===== src/rtl/mdu_hilo.sv =====
// rtl/mdu_hilo.sv - iterative multiply/divide unit owning the HI/LO registers
//
// Ports:
//   clk    pipeline clock, rising edge
//   rstn   asynchronous active-low reset
//   start  EX-stage instruction is an MDU op
//   op     000 MULT, 001 MULTU, 010 DIV, 011 DIVU, 100 MTHI, 101 MTLO, 11x no-op
//   A, B   forwarded rs/rt operands
//   flush  abort in-flight operation, blocks start
//   busy   operation in flight (stall request)
//   done   one-cycle pulse after a MULT/DIV result lands in HI/LO
//   hi, lo architectural HI/LO registers
//
// Optional feature macro: MDU_FAST_MUL_EN (single-cycle combinational MULT/MULTU)

module mdu_hilo #(
    parameter int WIDTH = 32,
    parameter int CNT_W = 6
) (
    input  logic             clk,
    input  logic             rstn,
    input  logic             start,
    input  logic [2:0]       op,
    input  logic [WIDTH-1:0] A,
    input  logic [WIDTH-1:0] B,
    input  logic             flush,
    output logic             busy,
    output logic             done,
    output logic [WIDTH-1:0] hi,
    output logic [WIDTH-1:0] lo
);

    localparam logic [2:0] OP_MULT  = 3'b000;
    localparam logic [2:0] OP_MULTU = 3'b001;
    localparam logic [2:0] OP_DIV   = 3'b010;
    localparam logic [2:0] OP_DIVU  = 3'b011;
    localparam logic [2:0] OP_MTHI  = 3'b100;
    localparam logic [2:0] OP_MTLO  = 3'b101;

    typedef enum logic [1:0] {
        S_IDLE,
        S_CALC,
        S_FIX
    } state_t;

    state_t             state;
    logic [CNT_W-1:0]   cnt;
    // acc is the 64-bit partial product for multiply, and {remainder, quotient}
    // for divide (quotient shifts in from the bottom as the dividend shifts out).
    logic [2*WIDTH-1:0] acc;
    // Multiplicand for multiply, divisor magnitude for divide.
    logic [WIDTH-1:0]   opnd;
    // Original dividend, kept for the divide-by-zero result.
    logic [WIDTH-1:0]   a_hold;
    logic               is_div;
    logic               neg_res;
    logic               neg_dvd;
    logic               div_zero;

    // Operand decode at the issue edge.
    logic               is_signed;
    logic               a_neg;
    logic               b_neg;
    logic [WIDTH-1:0]   mag_a;
    logic [WIDTH-1:0]   mag_b;
    logic               op_is_mul;
    logic               op_is_div;
    logic               issue_ok;
    logic               launch;

    // One iteration of the datapath.
    logic [WIDTH:0]     mul_sum;
    logic [WIDTH:0]     div_shift;
    logic               div_ge;
    logic [2*WIDTH-1:0] acc_next;

    // Sign fix-up of the final result.
    logic [2*WIDTH-1:0] prod_fix;
    logic [WIDTH-1:0]   quo_fix;
    logic [WIDTH-1:0]   rem_fix;

`ifdef MDU_FAST_MUL_EN
    logic [2*WIDTH-1:0] ext_a;
    logic [2*WIDTH-1:0] ext_b;
    logic [2*WIDTH-1:0] fast_prod;

    // Extending to 64 bits (sign- or zero-) makes the low 64 bits of a plain
    // product correct for both MULT and MULTU.
    always_comb begin
        ext_a     = {{WIDTH{a_neg}}, A};
        ext_b     = {{WIDTH{b_neg}}, B};
        fast_prod = ext_a * ext_b;
    end
`endif

    always_comb begin
        is_signed = ~op[0];
        a_neg     = is_signed & A[WIDTH-1];
        b_neg     = is_signed & B[WIDTH-1];
        mag_a     = a_neg ? (WIDTH'(0) - A) : A;
        mag_b     = b_neg ? (WIDTH'(0) - B) : B;
        op_is_mul = (op == OP_MULT) || (op == OP_MULTU);
        op_is_div = (op == OP_DIV)  || (op == OP_DIVU);
        issue_ok  = (state == S_IDLE) && start && !flush;
`ifdef MDU_FAST_MUL_EN
        launch    = issue_ok && op_is_div;
`else
        launch    = issue_ok && (op_is_mul || op_is_div);
`endif
    end

    always_comb begin
        mul_sum   = {1'b0, acc[2*WIDTH-1:WIDTH]} + (acc[0] ? {1'b0, opnd} : {(WIDTH+1){1'b0}});
        div_shift = {acc[2*WIDTH-1:WIDTH], acc[WIDTH-1]};
        div_ge    = (div_shift >= {1'b0, opnd});
        acc_next  = acc;
        if (is_div) begin
            // Restoring step: the remainder stays below the divisor, so the
            // subtraction result always fits back into WIDTH bits.
            if (div_ge) begin
                acc_next = {div_shift[WIDTH-1:0] - opnd, acc[WIDTH-2:0], 1'b1};
            end else begin
                acc_next = {div_shift[WIDTH-1:0], acc[WIDTH-2:0], 1'b0};
            end
        end else begin
            // Shift-add: multiplier bits are consumed from acc[0] while the
            // product grows in from the top.
            acc_next = {mul_sum, acc[WIDTH-1:1]};
        end
    end

    always_comb begin
        prod_fix = neg_res ? ((2*WIDTH)'(0) - acc) : acc;
        quo_fix  = neg_res ? (WIDTH'(0) - acc[WIDTH-1:0]) : acc[WIDTH-1:0];
        rem_fix  = neg_dvd ? (WIDTH'(0) - acc[2*WIDTH-1:WIDTH]) : acc[2*WIDTH-1:WIDTH];
    end

    always_ff @(posedge clk or negedge rstn) begin
        if (!rstn) begin
            state    <= S_IDLE;
            cnt      <= '0;
            acc      <= '0;
            opnd     <= '0;
            a_hold   <= '0;
            is_div   <= 1'b0;
            neg_res  <= 1'b0;
            neg_dvd  <= 1'b0;
            div_zero <= 1'b0;
            busy     <= 1'b0;
            done     <= 1'b0;
            hi       <= '0;
            lo       <= '0;
        end else begin
            done <= 1'b0;
            case (state)
                S_IDLE: begin
                    if (launch) begin
                        is_div   <= op_is_div;
                        neg_res  <= a_neg ^ b_neg;
                        neg_dvd  <= a_neg;
                        div_zero <= op_is_div && (B == '0);
                        a_hold   <= A;
                        opnd     <= op_is_div ? mag_b : mag_a;
                        acc      <= {{WIDTH{1'b0}}, (op_is_div ? mag_a : mag_b)};
                        cnt      <= '0;
                        busy     <= 1'b1;
                        state    <= S_CALC;
                    end else if (issue_ok) begin
                        case (op)
                            OP_MTHI: hi <= A;
                            OP_MTLO: lo <= A;
`ifdef MDU_FAST_MUL_EN
                            OP_MULT, OP_MULTU: begin
                                {hi, lo} <= fast_prod;
                                done     <= 1'b1;
                            end
`endif
                            default: ;
                        endcase
                    end
                end
                S_CALC: begin
                    if (flush) begin
                        busy  <= 1'b0;
                        state <= S_IDLE;
                    end else begin
                        acc <= acc_next;
                        cnt <= cnt + 1'b1;
                        if (cnt == CNT_W'(WIDTH - 1)) begin
                            state <= S_FIX;
                        end
                    end
                end
                S_FIX: begin
                    if (!flush) begin
                        if (!is_div) begin
                            {hi, lo} <= prod_fix;
                        end else if (div_zero) begin
                            hi <= a_hold;
                            lo <= '1;
                        end else begin
                            hi <= rem_fix;
                            lo <= quo_fix;
                        end
                        done <= 1'b1;
                    end
                    busy  <= 1'b0;
                    state <= S_IDLE;
                end
                default: begin
                    busy  <= 1'b0;
                    state <= S_IDLE;
                end
            endcase
        end
    end

endmodule


===== config.mk =====
export PLATFORM = asap7
export DESIGN_NAME = mdu_hilo
export DESIGN_NICKNAME = d
export VERILOG_FILES = /design/src/rtl/mdu_hilo.sv
export SDC_FILE = /design/constraint.sdc
export NUM_CORES = 1
export LEC_CHECK = 0
export ABC_CLOCK_PERIOD_IN_PS = 970
export BUFFER_PORTS_ARGS = -buffer_cell BUFx4_ASAP7_75t_R
export CELL_PAD_IN_SITES_DETAIL_PLACEMENT = 0
export CELL_PAD_IN_SITES_GLOBAL_PLACEMENT = 1
export CORE_ASPECT_RATIO = 1.4
export CORE_MARGIN = 2
export CORE_UTILIZATION = 50
export CORNER = BC
export CTS_CLUSTER_DIAMETER = 20
export DETAILED_ROUTE_END_ITERATION = 16
export GPL_TIMING_DRIVEN = 0
export PLACE_DENSITY = 0.92
export SETUP_SLACK_MARGIN = 40.0
export SYNTH_ARGS = -nofsm -noshare
export SYNTH_HDL_FRONTEND = slang
export SYNTH_SLANG_ARGS = --single-unit

===== constraint.sdc =====
# times in ps, capacitances in fF
create_clock -name clk -period 970 [get_ports clk]
set_input_delay 0 -clock clk [delete_from_list [all_inputs] [get_ports clk]]
set_output_delay 0 -clock clk [all_outputs]
set_load 1 [all_outputs]

==> reports/qor_table.md, run 1 <==
| Parameter | Reported | Unit |
|:---|:---|:---|
| Result of the run | complete, but fails checks | - |
| Violated checks | hold timing | - |
| Total track usage | 15.8 | % |
| Num Clock Sinks | 206 | - |
| Clock Latency Late Sink | 65 | ps |
| CP Class | reg -> reg | - |
| Resized Gates After CTS | 0 | - |
| DR pass1 iterations | 4 | - |
| Maximum net fanout on the critical path | 10 | - |
| Worst path cell trace | BUFx2, BUFx3, BUFx2, BUFx3, BUFx2, OR3x1, FAx1, INVx1, OR3x1, AO31x2, AOI221x1, AO221x1, AO21x1, AO221x1, XOR2x2, AO32x1, AO21x1 | - |
| Finish-stage setup viols | 0 | - |
| Number of maximum-capacitance constraint violations | 0 | - |
| YS warnings | 1 | - |
| Primary FF master, synth | DFFASRHQNx1 | - |
| Worst-path cell with the longest stage delay | DFFASRHQNx1 | - |
| Area growth from synthesis to layout | 15.6 | % |
| Share of async-settable or async-resettable flops after synthesis | 100 | % |
| Crit path launch type | register | - |
| Setup repair after global routing missed its margin | no | - |
| Number of buffers on the longest clock path | 3 | - |
| Reg2reg start | acc[0] | - |
| TritonCTS clock tree | built | - |
| Total Die Area | 848 | µm² |
| Fin Clk Skew | 6.52 | ps |
| Transition time at the pin with the least slew margin | 148 | ps |
| Endpoints failing hold | 1 | - |
| Data required time of the worst path | 1020 | ps |
| Final-report max-slew violation count | 0 | - |
| Post-CTS setup buffer count | 0 | - |
| Global-route wire length before repair | 16.4 | mm |
| H-tree depth | 1 | - |
| Number of hold-repair buffers added at the cts stage | 201 | - |
| Residual DRC | 0 | - |
| Via count of the first global-routing pass | 25,500 | - |
| Final total negative setup slack | 0 | ps |
| Core occupancy in the finished layout | 58.4 | % |
| Effective utilization at floorplan | 50.6 | % |
| Worst IR Drop VDD | 2.63 | mV |
| Post-route total power | 0.00278 | W |
| Pin count of the biggest net entering global routing | 70 | - |
| Placer's final routability congestion estimate | 0.689 | - |
| Flops & latches, synth | 206 | - |
| FILL cells | 3,259 | - |
| 1st-iter DRT viols | 770 | - |
| Most area-consuming cells after synthesis | DFFASRHQNx1 25%, XNOR2x2 11%, AO21x1 9.1%, BUFx2 4.7%, AND2x2 4.5% | - |
| Share of the clock period used by the worst path after layout | 52.5 | % |
| Timing-limited maximum frequency | 1960 | MHz |
| Placement Setup Slack | 472 | ps |
| Max transition margin | 53.6 | % |
| Die Span X | 25.2 | µm |
| Arr. time, crit path | 559 | ps |
| Top cell type's share of synthesized area | 24.9 | % |
| Class of the tightest hold or removal check | in -> async | - |
| Ports | 137 | - |
| PortBufs | 132 | - |
| Per-cell via count in the routed design | 8.90 | - |
| Final Hold Slack | -0.962 | ps |
| Number of buffers inserted during clock tree synthesis | 13 | - |
| Final nets | 3,166 | - |
| Share of final-layout standard cells stronger than drive strength 1 | 45.3 | % |
| Antenna-violating nets left | 0 | - |
| Worst setup EP type | register | - |
| Share of synthesized area occupied by flip-flops and latches | 24.9 | % |
| Via count | 29,500 | - |
| Overflow left after global routing | 0 | - |
| Unique masters post-synth | 48 | - |
| Mean post-synth cell area | 0.124 | µm² |
| Core footprint | 621 | µm² |
| Site row count | 109 | - |
| Static leakage power | 224 | nW |
| Syn Std Cell Area | 314 | µm² |
| Clk pin slew, worst setup/hold paths | 16 | ps |
| Final HPWL DP | 9.12 | mm |
| Antenna diode instance count | 0 | - |
| CTS root buf | BUFx8 | - |
| Mapped Cells | 2,537 | - |
| Total wire length | 11.8 | mm |
| Delay of the slowest critical-path stage | 39 | ps |
| Time the final worst path needs with I/O delays and setup | 509 | ps |
| DIE HEIGHT | 33.7 | µm |
| Pwr dens | 7660 | nW/µm² |
| Setup crit start | acc[0] | - |
| Average wire per cell in the routed design | 3.56 | µm |
| Most numerous cell on the critical path | BUFx2 | - |
| Cell type with the highest aggregate area in the netlist | DFFASRHQNx1 | - |
| Fin worst setup slack | 461 | ps |
-- cell families after synthesis --
| logic type | count (synthesis) | share of synthesized area [%] |
|---|---|---|
| buffers and inverters | 398 | 7.60 |
| other | 1 | 0.0139 |
| xor gates and xnor gates | 273 | 14.0 |
| adders and majority gates | 28 | 1.22 |
| and+or+nand+nor | 804 | 23.3 |
| AOI/OAI and AO/OA | 827 | 29.1 |
| DFF | 206 | 24.9 |
-- cells in the final DEF, fill, tap and decap left out, types with 100 or more instances in the layout --
cell type    netlist  routed
AND2x2           162     162
AND3x1           100     100
AO21x1           327     327
BUFx2            203     406
BUFx4              0     132
DFFASRHQNx1      206     206
INVx1            186     186
NAND2x1          113     113
NOR2x1           144     144
OA211x2          114     114
OA21x2           129     129
OR3x1            108     108
TIEHIx1            1     206
XNOR2x2          225     225
-- cell usage after synthesis (3+ instances only) --
library cell,instances
AND2x2,162
AND3x1,100
AND4x1,51
AND5x1,15
AO211x2,4
AO21x1,327
AO221x1,30
AO222x2,12
AO22x1,14
AO31x2,5
AO32x1,33
AOI211x1,7
AOI21x1,31
AOI221x1,4
AOI22x1,7
BUFx2,203
BUFx3,6
DFFASRHQNx1,206
INVx1,186
MAJx2,26
NAND2x1,113
NAND3x1,6
NOR2x1,144
NOR3x1,4
OA211x2,114
OA21x2,129
OA222x2,6
OA22x2,28
OA31x2,8
OAI21x1,50
OAI22x1,16
OR2x2,62
OR3x1,108
OR3x4,3
OR4x1,24
OR4x2,4
OR5x1,5
XNOR2x1,5
XNOR2x2,225
XOR2x2,43
-- worst max-delay path: cells and delay by family (launching register included) --
kind / cells / cell delay, ps
AOI/OAI and AO/OA: 7 / 153
xor gates and xnor gates: 1 / 29
adders and majority gates: 1 / 28
buffers and inverters: 6 / 161
DFF: 1 / 39
and+or+nand+nor: 2 / 62
-- final cells by class --
class | instances | area, µm² | area share (%)
multi-input cells | 1932 | 212 | 58.4
flip-flops and latches | 206 | 78.1 | 21.5
repair buffers | 336 | 29.1 | 8.01
plain buffers | 212 | 15.7 | 4.33
tie cells | 206 | 9.01 | 2.48
inverters | 186 | 8.14 | 2.24
well taps | 218 | 6.36 | 1.75
clock buffers | 16 | 4.05 | 1.12
clock inverters | 5 | 0.481 | 0.133
-- power breakdown --
part           internal (W)  total, W  switching [W]
Clock              0.000119  0.000246       0.000127
Sequential         0.000410  0.000487      0.0000775
Combinational       0.00104   0.00205        0.00101
-- per-stage QoR --
stage          std cells  cell area, µm²
6_report            3317             363
2_1_floorplan       2742             323
3_3_place_gp        3092             343
5_1_grt             3317             363
4_1_cts             3317             363
3_5_place_dp        3095             344
-- layer usage --
| layer | track usage (%) | wire length (µm) |
|---|---|---|
| M2 | 29.1 | 3070 |
| M3 | 34.1 | 5920 |
| M6 | 0.108 | 13 |
| M5 | 9.31 | 1150 |
| M4 | 4.03 | 1590 |
| M7 | 0.590 | 54 |
-- registers in the layout, summed over array words and instances, names as in the netlist --
register and count:
acc 64, a_hold 32, hi 32, lo 32
opnd 32, cnt 6, state 2, busy 1
div_zero 1, done 1, is_div 1, neg_dvd 1
neg_res 1
-- path summary, 6_finish.rpt --
path,endpoint,slack [ps],depth (start not counted)
setup / recovery,acc[59],461,17
hold / removal,acc[42],-1,5
setup reg to reg,acc[59],461,17
hold reg to reg,hi[1],39,1
max in group asynchronous,a_hold[30],813,7
min in group clk,opnd[30],3,6
(Power assumes the default switching activity.)
==> run 2: changes to the inputs <==
--- a/config.mk
+++ b/config.mk
@@ -5,7 +5,8 @@
 export SDC_FILE = /design/constraint.sdc
 export NUM_CORES = 1
 export LEC_CHECK = 0
-export ABC_CLOCK_PERIOD_IN_PS = 970
+export ABC_AREA = 1
+export ABC_CLOCK_PERIOD_IN_PS = 530
 export BUFFER_PORTS_ARGS = -buffer_cell BUFx4_ASAP7_75t_R
 export CELL_PAD_IN_SITES_DETAIL_PLACEMENT = 0
 export CELL_PAD_IN_SITES_GLOBAL_PLACEMENT = 1
==> constraint.sdc (replaced) <==
# times in ps, capacitances in fF
create_clock -name clk -period 530 [get_ports clk]
set_input_delay 0 -clock clk [delete_from_list [all_inputs] [get_ports clk]]
set_output_delay 0 -clock clk [all_outputs]
set_load 1 [all_outputs]
==> run 2 against run 1 <==
Net effect: the flow now finishes without violations; sequential power increased by 93%; final cell count increased by 17%; fmax increased by 50%; area after synthesis increased by 12%; clock-buffer cell count decreased by 2; critical path type unchanged.
==> reports/qor_table.md, run 2 <==
| Parameter | Reported | Unit |
|:---|:---|:---|
| Result of the run | completed | - |
| Static leakage power | 243 | nW |
| Finish-stage setup viols | 0 | - |
| Most area-consuming cells after synthesis | DFFASRHQNx1 22%, NOR2x1 8.7%, OAI21x1 8.6%, AO21x1 8.1%, NAND2x1 7.8% | - |
| Number of buffers on the longest clock path | 3 | - |
| Crit path launch type | register | - |
| Number of buffers inserted during clock tree synthesis | 13 | - |
| Maximum net fanout on the critical path | 10 | - |
| H-tree depth | 1 | - |
| Placed instance count | 3,628 | - |
| Time the final worst path needs with I/O delays and setup | 339 | ps |
| Endpoint of the worst hold-timing path | opnd[26] | - |
| Most frequent cell after synthesis | INVx1 | - |
| Most numerous cell on the critical path | AOI21x1 | - |
| Data required time of the worst path | 582 | ps |
| Worst-path cell with the longest stage delay | DFFASRHQNx1 | - |
| Via count | 30,600 | - |
| Pin count of the biggest net entering global routing | 60 | - |
| Flops & latches, synth | 206 | - |
| Global-route wire length before repair | 16.8 | mm |
| Max transition margin | 40.8 | % |
| YS warnings | 1 | - |
| Depth of the worst register-to-register path | 14 | - |
| Beginning of the worst hold path | B[26] | - |
| Primary FF master, synth | DFFASRHQNx1 | - |
| CTS root buf | BUFx8 | - |
| Total wire length | 12.1 | mm |
| 1st-iter DRT viols | 621 | - |
| Site row count | 115 | - |
| Arr. time, crit path | 391 | ps |
| Worst path cell trace | BUFx4f, NOR2x1, NAND2x1, FAx1, INVx1, OR2x2, AOI21x1, NAND3x1, AOI21x1, AOI21x1, AND2x2, NOR2x1, OAI21x1, NAND2x1 | - |
| Setup repair after global routing missed its margin | no | - |
| Share of final-layout standard cells stronger than drive strength 1 | 30.2 | % |
| Fin worst setup slack | 191 | ps |
| Buffers plus inverters on the worst setup path | 2 | - |
| Final Hold Slack | 3.51 | ps |
| M2 capacity usage during global routing | 29.3 | % |
| Final total negative setup slack | 0 | ps |
| Antenna diode instance count | 0 | - |
| Class of the tightest hold or removal check | in -> reg | - |
| Global-route track usage on M3 | 33.3 | % |
| Post-route total power | 0.00514 | W |
| Pwr dens | 12,800 | nW/µm² |
| Area growth from synthesis to layout | 14.8 | % |
| Number of cells on the worst hold path | 7 | - |
| Clock Latency Late Sink | 67 | ps |
| Leading cell type in the layout, fill and taps excluded | INVx1 | - |
| Reg2reg end | acc[51] | - |
| PortBufs | 134 | - |
| Syn Std Cell Area | 350 | µm² |
| Unique masters post-synth | 47 | - |
| Most numerous cell types in the synthesized netlist | 403 x INVx1, 350 x NOR2x1, 326 x AO21x1 | - |
| Effective utilization at floorplan | 50.6 | % |
| Per-cell via count in the routed design | 7.90 | - |
| GRT busiest layer | M3 | - |
| Worst IR Drop VDD | 4.60 | mV |
| Cell Count, Final, Fillers Out | 3,879 | - |
| Overflow left after global routing | 0 | - |
| Final-report max-slew violation count | 0 | - |
| DR pass1 iterations | 4 | - |
| Resized Gates After CTS | 0 | - |
| CP delay by family, top | simple AND/OR/NAND/NOR gates | - |
| Total track usage | 15.1 | % |
| Die Span X | 26.4 | µm |
| Fin Clk Skew | 7.04 | ps |
| Total Die Area | 931 | µm² |
| Share of async-settable or async-resettable flops after synthesis | 100 | % |
| Share of the clock period used by the worst path after layout | 63.9 | % |
| TritonCTS clock tree | built | - |
| Average wire per cell in the routed design | 3.11 | µm |
| FILL cells | 3,904 | - |
| Number of maximum-capacitance constraint violations | 0 | - |
| Top library cells by usage in the layout, fill and taps aside | 403 x INVx1, 359 x BUFx2, 350 x NOR2x1 | - |
| Transition time at the pin with the least slew margin | 189 | ps |
| Mean post-synth cell area | 0.115 | µm² |
| Delay of the slowest critical-path stage | 60 | ps |
| Placer's final routability congestion estimate | 0.742 | - |
| CP Class | reg -> reg | - |
| Top cell type's share of synthesized area | 22.3 | % |
| Cell type with the highest aggregate area in the netlist | DFFASRHQNx1 | - |
| Share of synthesized area occupied by flip-flops and latches | 22.3 | % |
| Flip-flop count of the largest register, all copies and words added | 64 | - |
| Final nets | 3,717 | - |
| Register name with the most flops | acc | - |
| Clk pin slew, worst setup/hold paths | 18 | ps |
| M4 routing resource usage after global routing | 3.33 | % |
| Ports | 137 | - |
| Endpoints failing hold | 0 | - |
| Worst setup EP type | register | - |
| Antenna-violating nets left | 0 | - |
| Timing-limited maximum frequency | 2950 | MHz |
| Placement Setup Slack | 203 | ps |
| Core footprint | 692 | µm² |
| Register-to-register setup slack | 191 | ps |
| Residual DRC | 0 | - |
| Reg2reg start | acc[0] | - |
| Num Clock Sinks | 206 | - |
| Via count of the first global-routing pass | 26,500 | - |
| Final HPWL DP | 9.83 | mm |
| Mapped Cells | 3,056 | - |
| DIE HEIGHT | 35.3 | µm |
## run 2: cell type report
class                           count  area (µm²)  share of cell area (%)
Tap cell                          230        6.71                    1.67
Clock buffer                       14        3.91                   0.971
Timing Repair Buffer              368        31.5                    7.83
Tie cell                          206        9.01                    2.24
Clock inverter                      6       0.802                   0.199
Multi-Input combinational cell   2255         239                    59.5
Sequential cell                   206        78.1                    19.4
Buffer                            173        14.3                    3.55
Inverter                          421        18.7                    4.65
## run 2: through the flow
stage,area (µm²),utilization [%]
after global placement,380,54.8
after CTS,402,58.1
after floorplan,359,-
after detailed placement,381,55.0
final,402,58.1
after global routing,402,58.1
## run 2: metal layers
| layer | routed length (µm) | part of all wire (%) | vias to the layer above |
|---|---|---|---|
| M7 | 62 | 0.51 | - |
| M6 | 3 | 0.025 | 10 |
| M5 | 892 | 7.4 | 14 |
| M4 | 1520 | 13 | 376 |
| M3 | 6150 | 51 | 2636 |
| M2 | 3420 | 28 | 16700 |
| M1 | - | - | 10900 |
## run 2: cell families after synthesis
family	share of synthesized area, %
DFF	22.3
buffers and inverters	9.42
and+or+nand+nor	27.5
xor gates and xnor gates	8.58
AOI/OAI and AO/OA	32.0
adders and majority gates	0.191
other	0.0125
## run 2: worst max path at each step
stage,startpoint,endpoint,slack [ps],cells after the start
2_1_floorplan,acc[0],acc[51],244,14
3_3_place_gp,acc[0],acc[51],204,14
3_5_place_dp,acc[0],acc[51],203,14
4_1_cts,acc[0],acc[51],201,14
5_1_grt,acc[0],acc[51],190,14
6_report,acc[0],acc[51],191,14
## run 2: timing repair
item | in CTS | in global routing
hold buffers | 231 | 0
hold endpoints to repair | 257 | 0
setup buffers | 0 | 0
setup endpoints to repair | 0 | 0
## run 2: worst reg2reg max path, stage delays in order (launching register included)
cell	delay (ps)
DFFASRHQNx1	60
BUFx4f	30
NOR2x1	17
NAND2x1	17
FAx1	44
INVx1	18
OR2x2	23
AOI21x1	18
NAND3x1	20
AOI21x1	23
AOI21x1	13
AND2x2	19
NOR2x1	10
OAI21x1	8
NAND2x1	9
## run 2: where the power goes
group / total [W] / internal [W] / switching [W]
sequential: 0.000938 / 0.000762 / 0.000176
combinational: 0.00376 / 0.00156 / 0.00220
clock: 0.000445 / 0.000215 / 0.000231
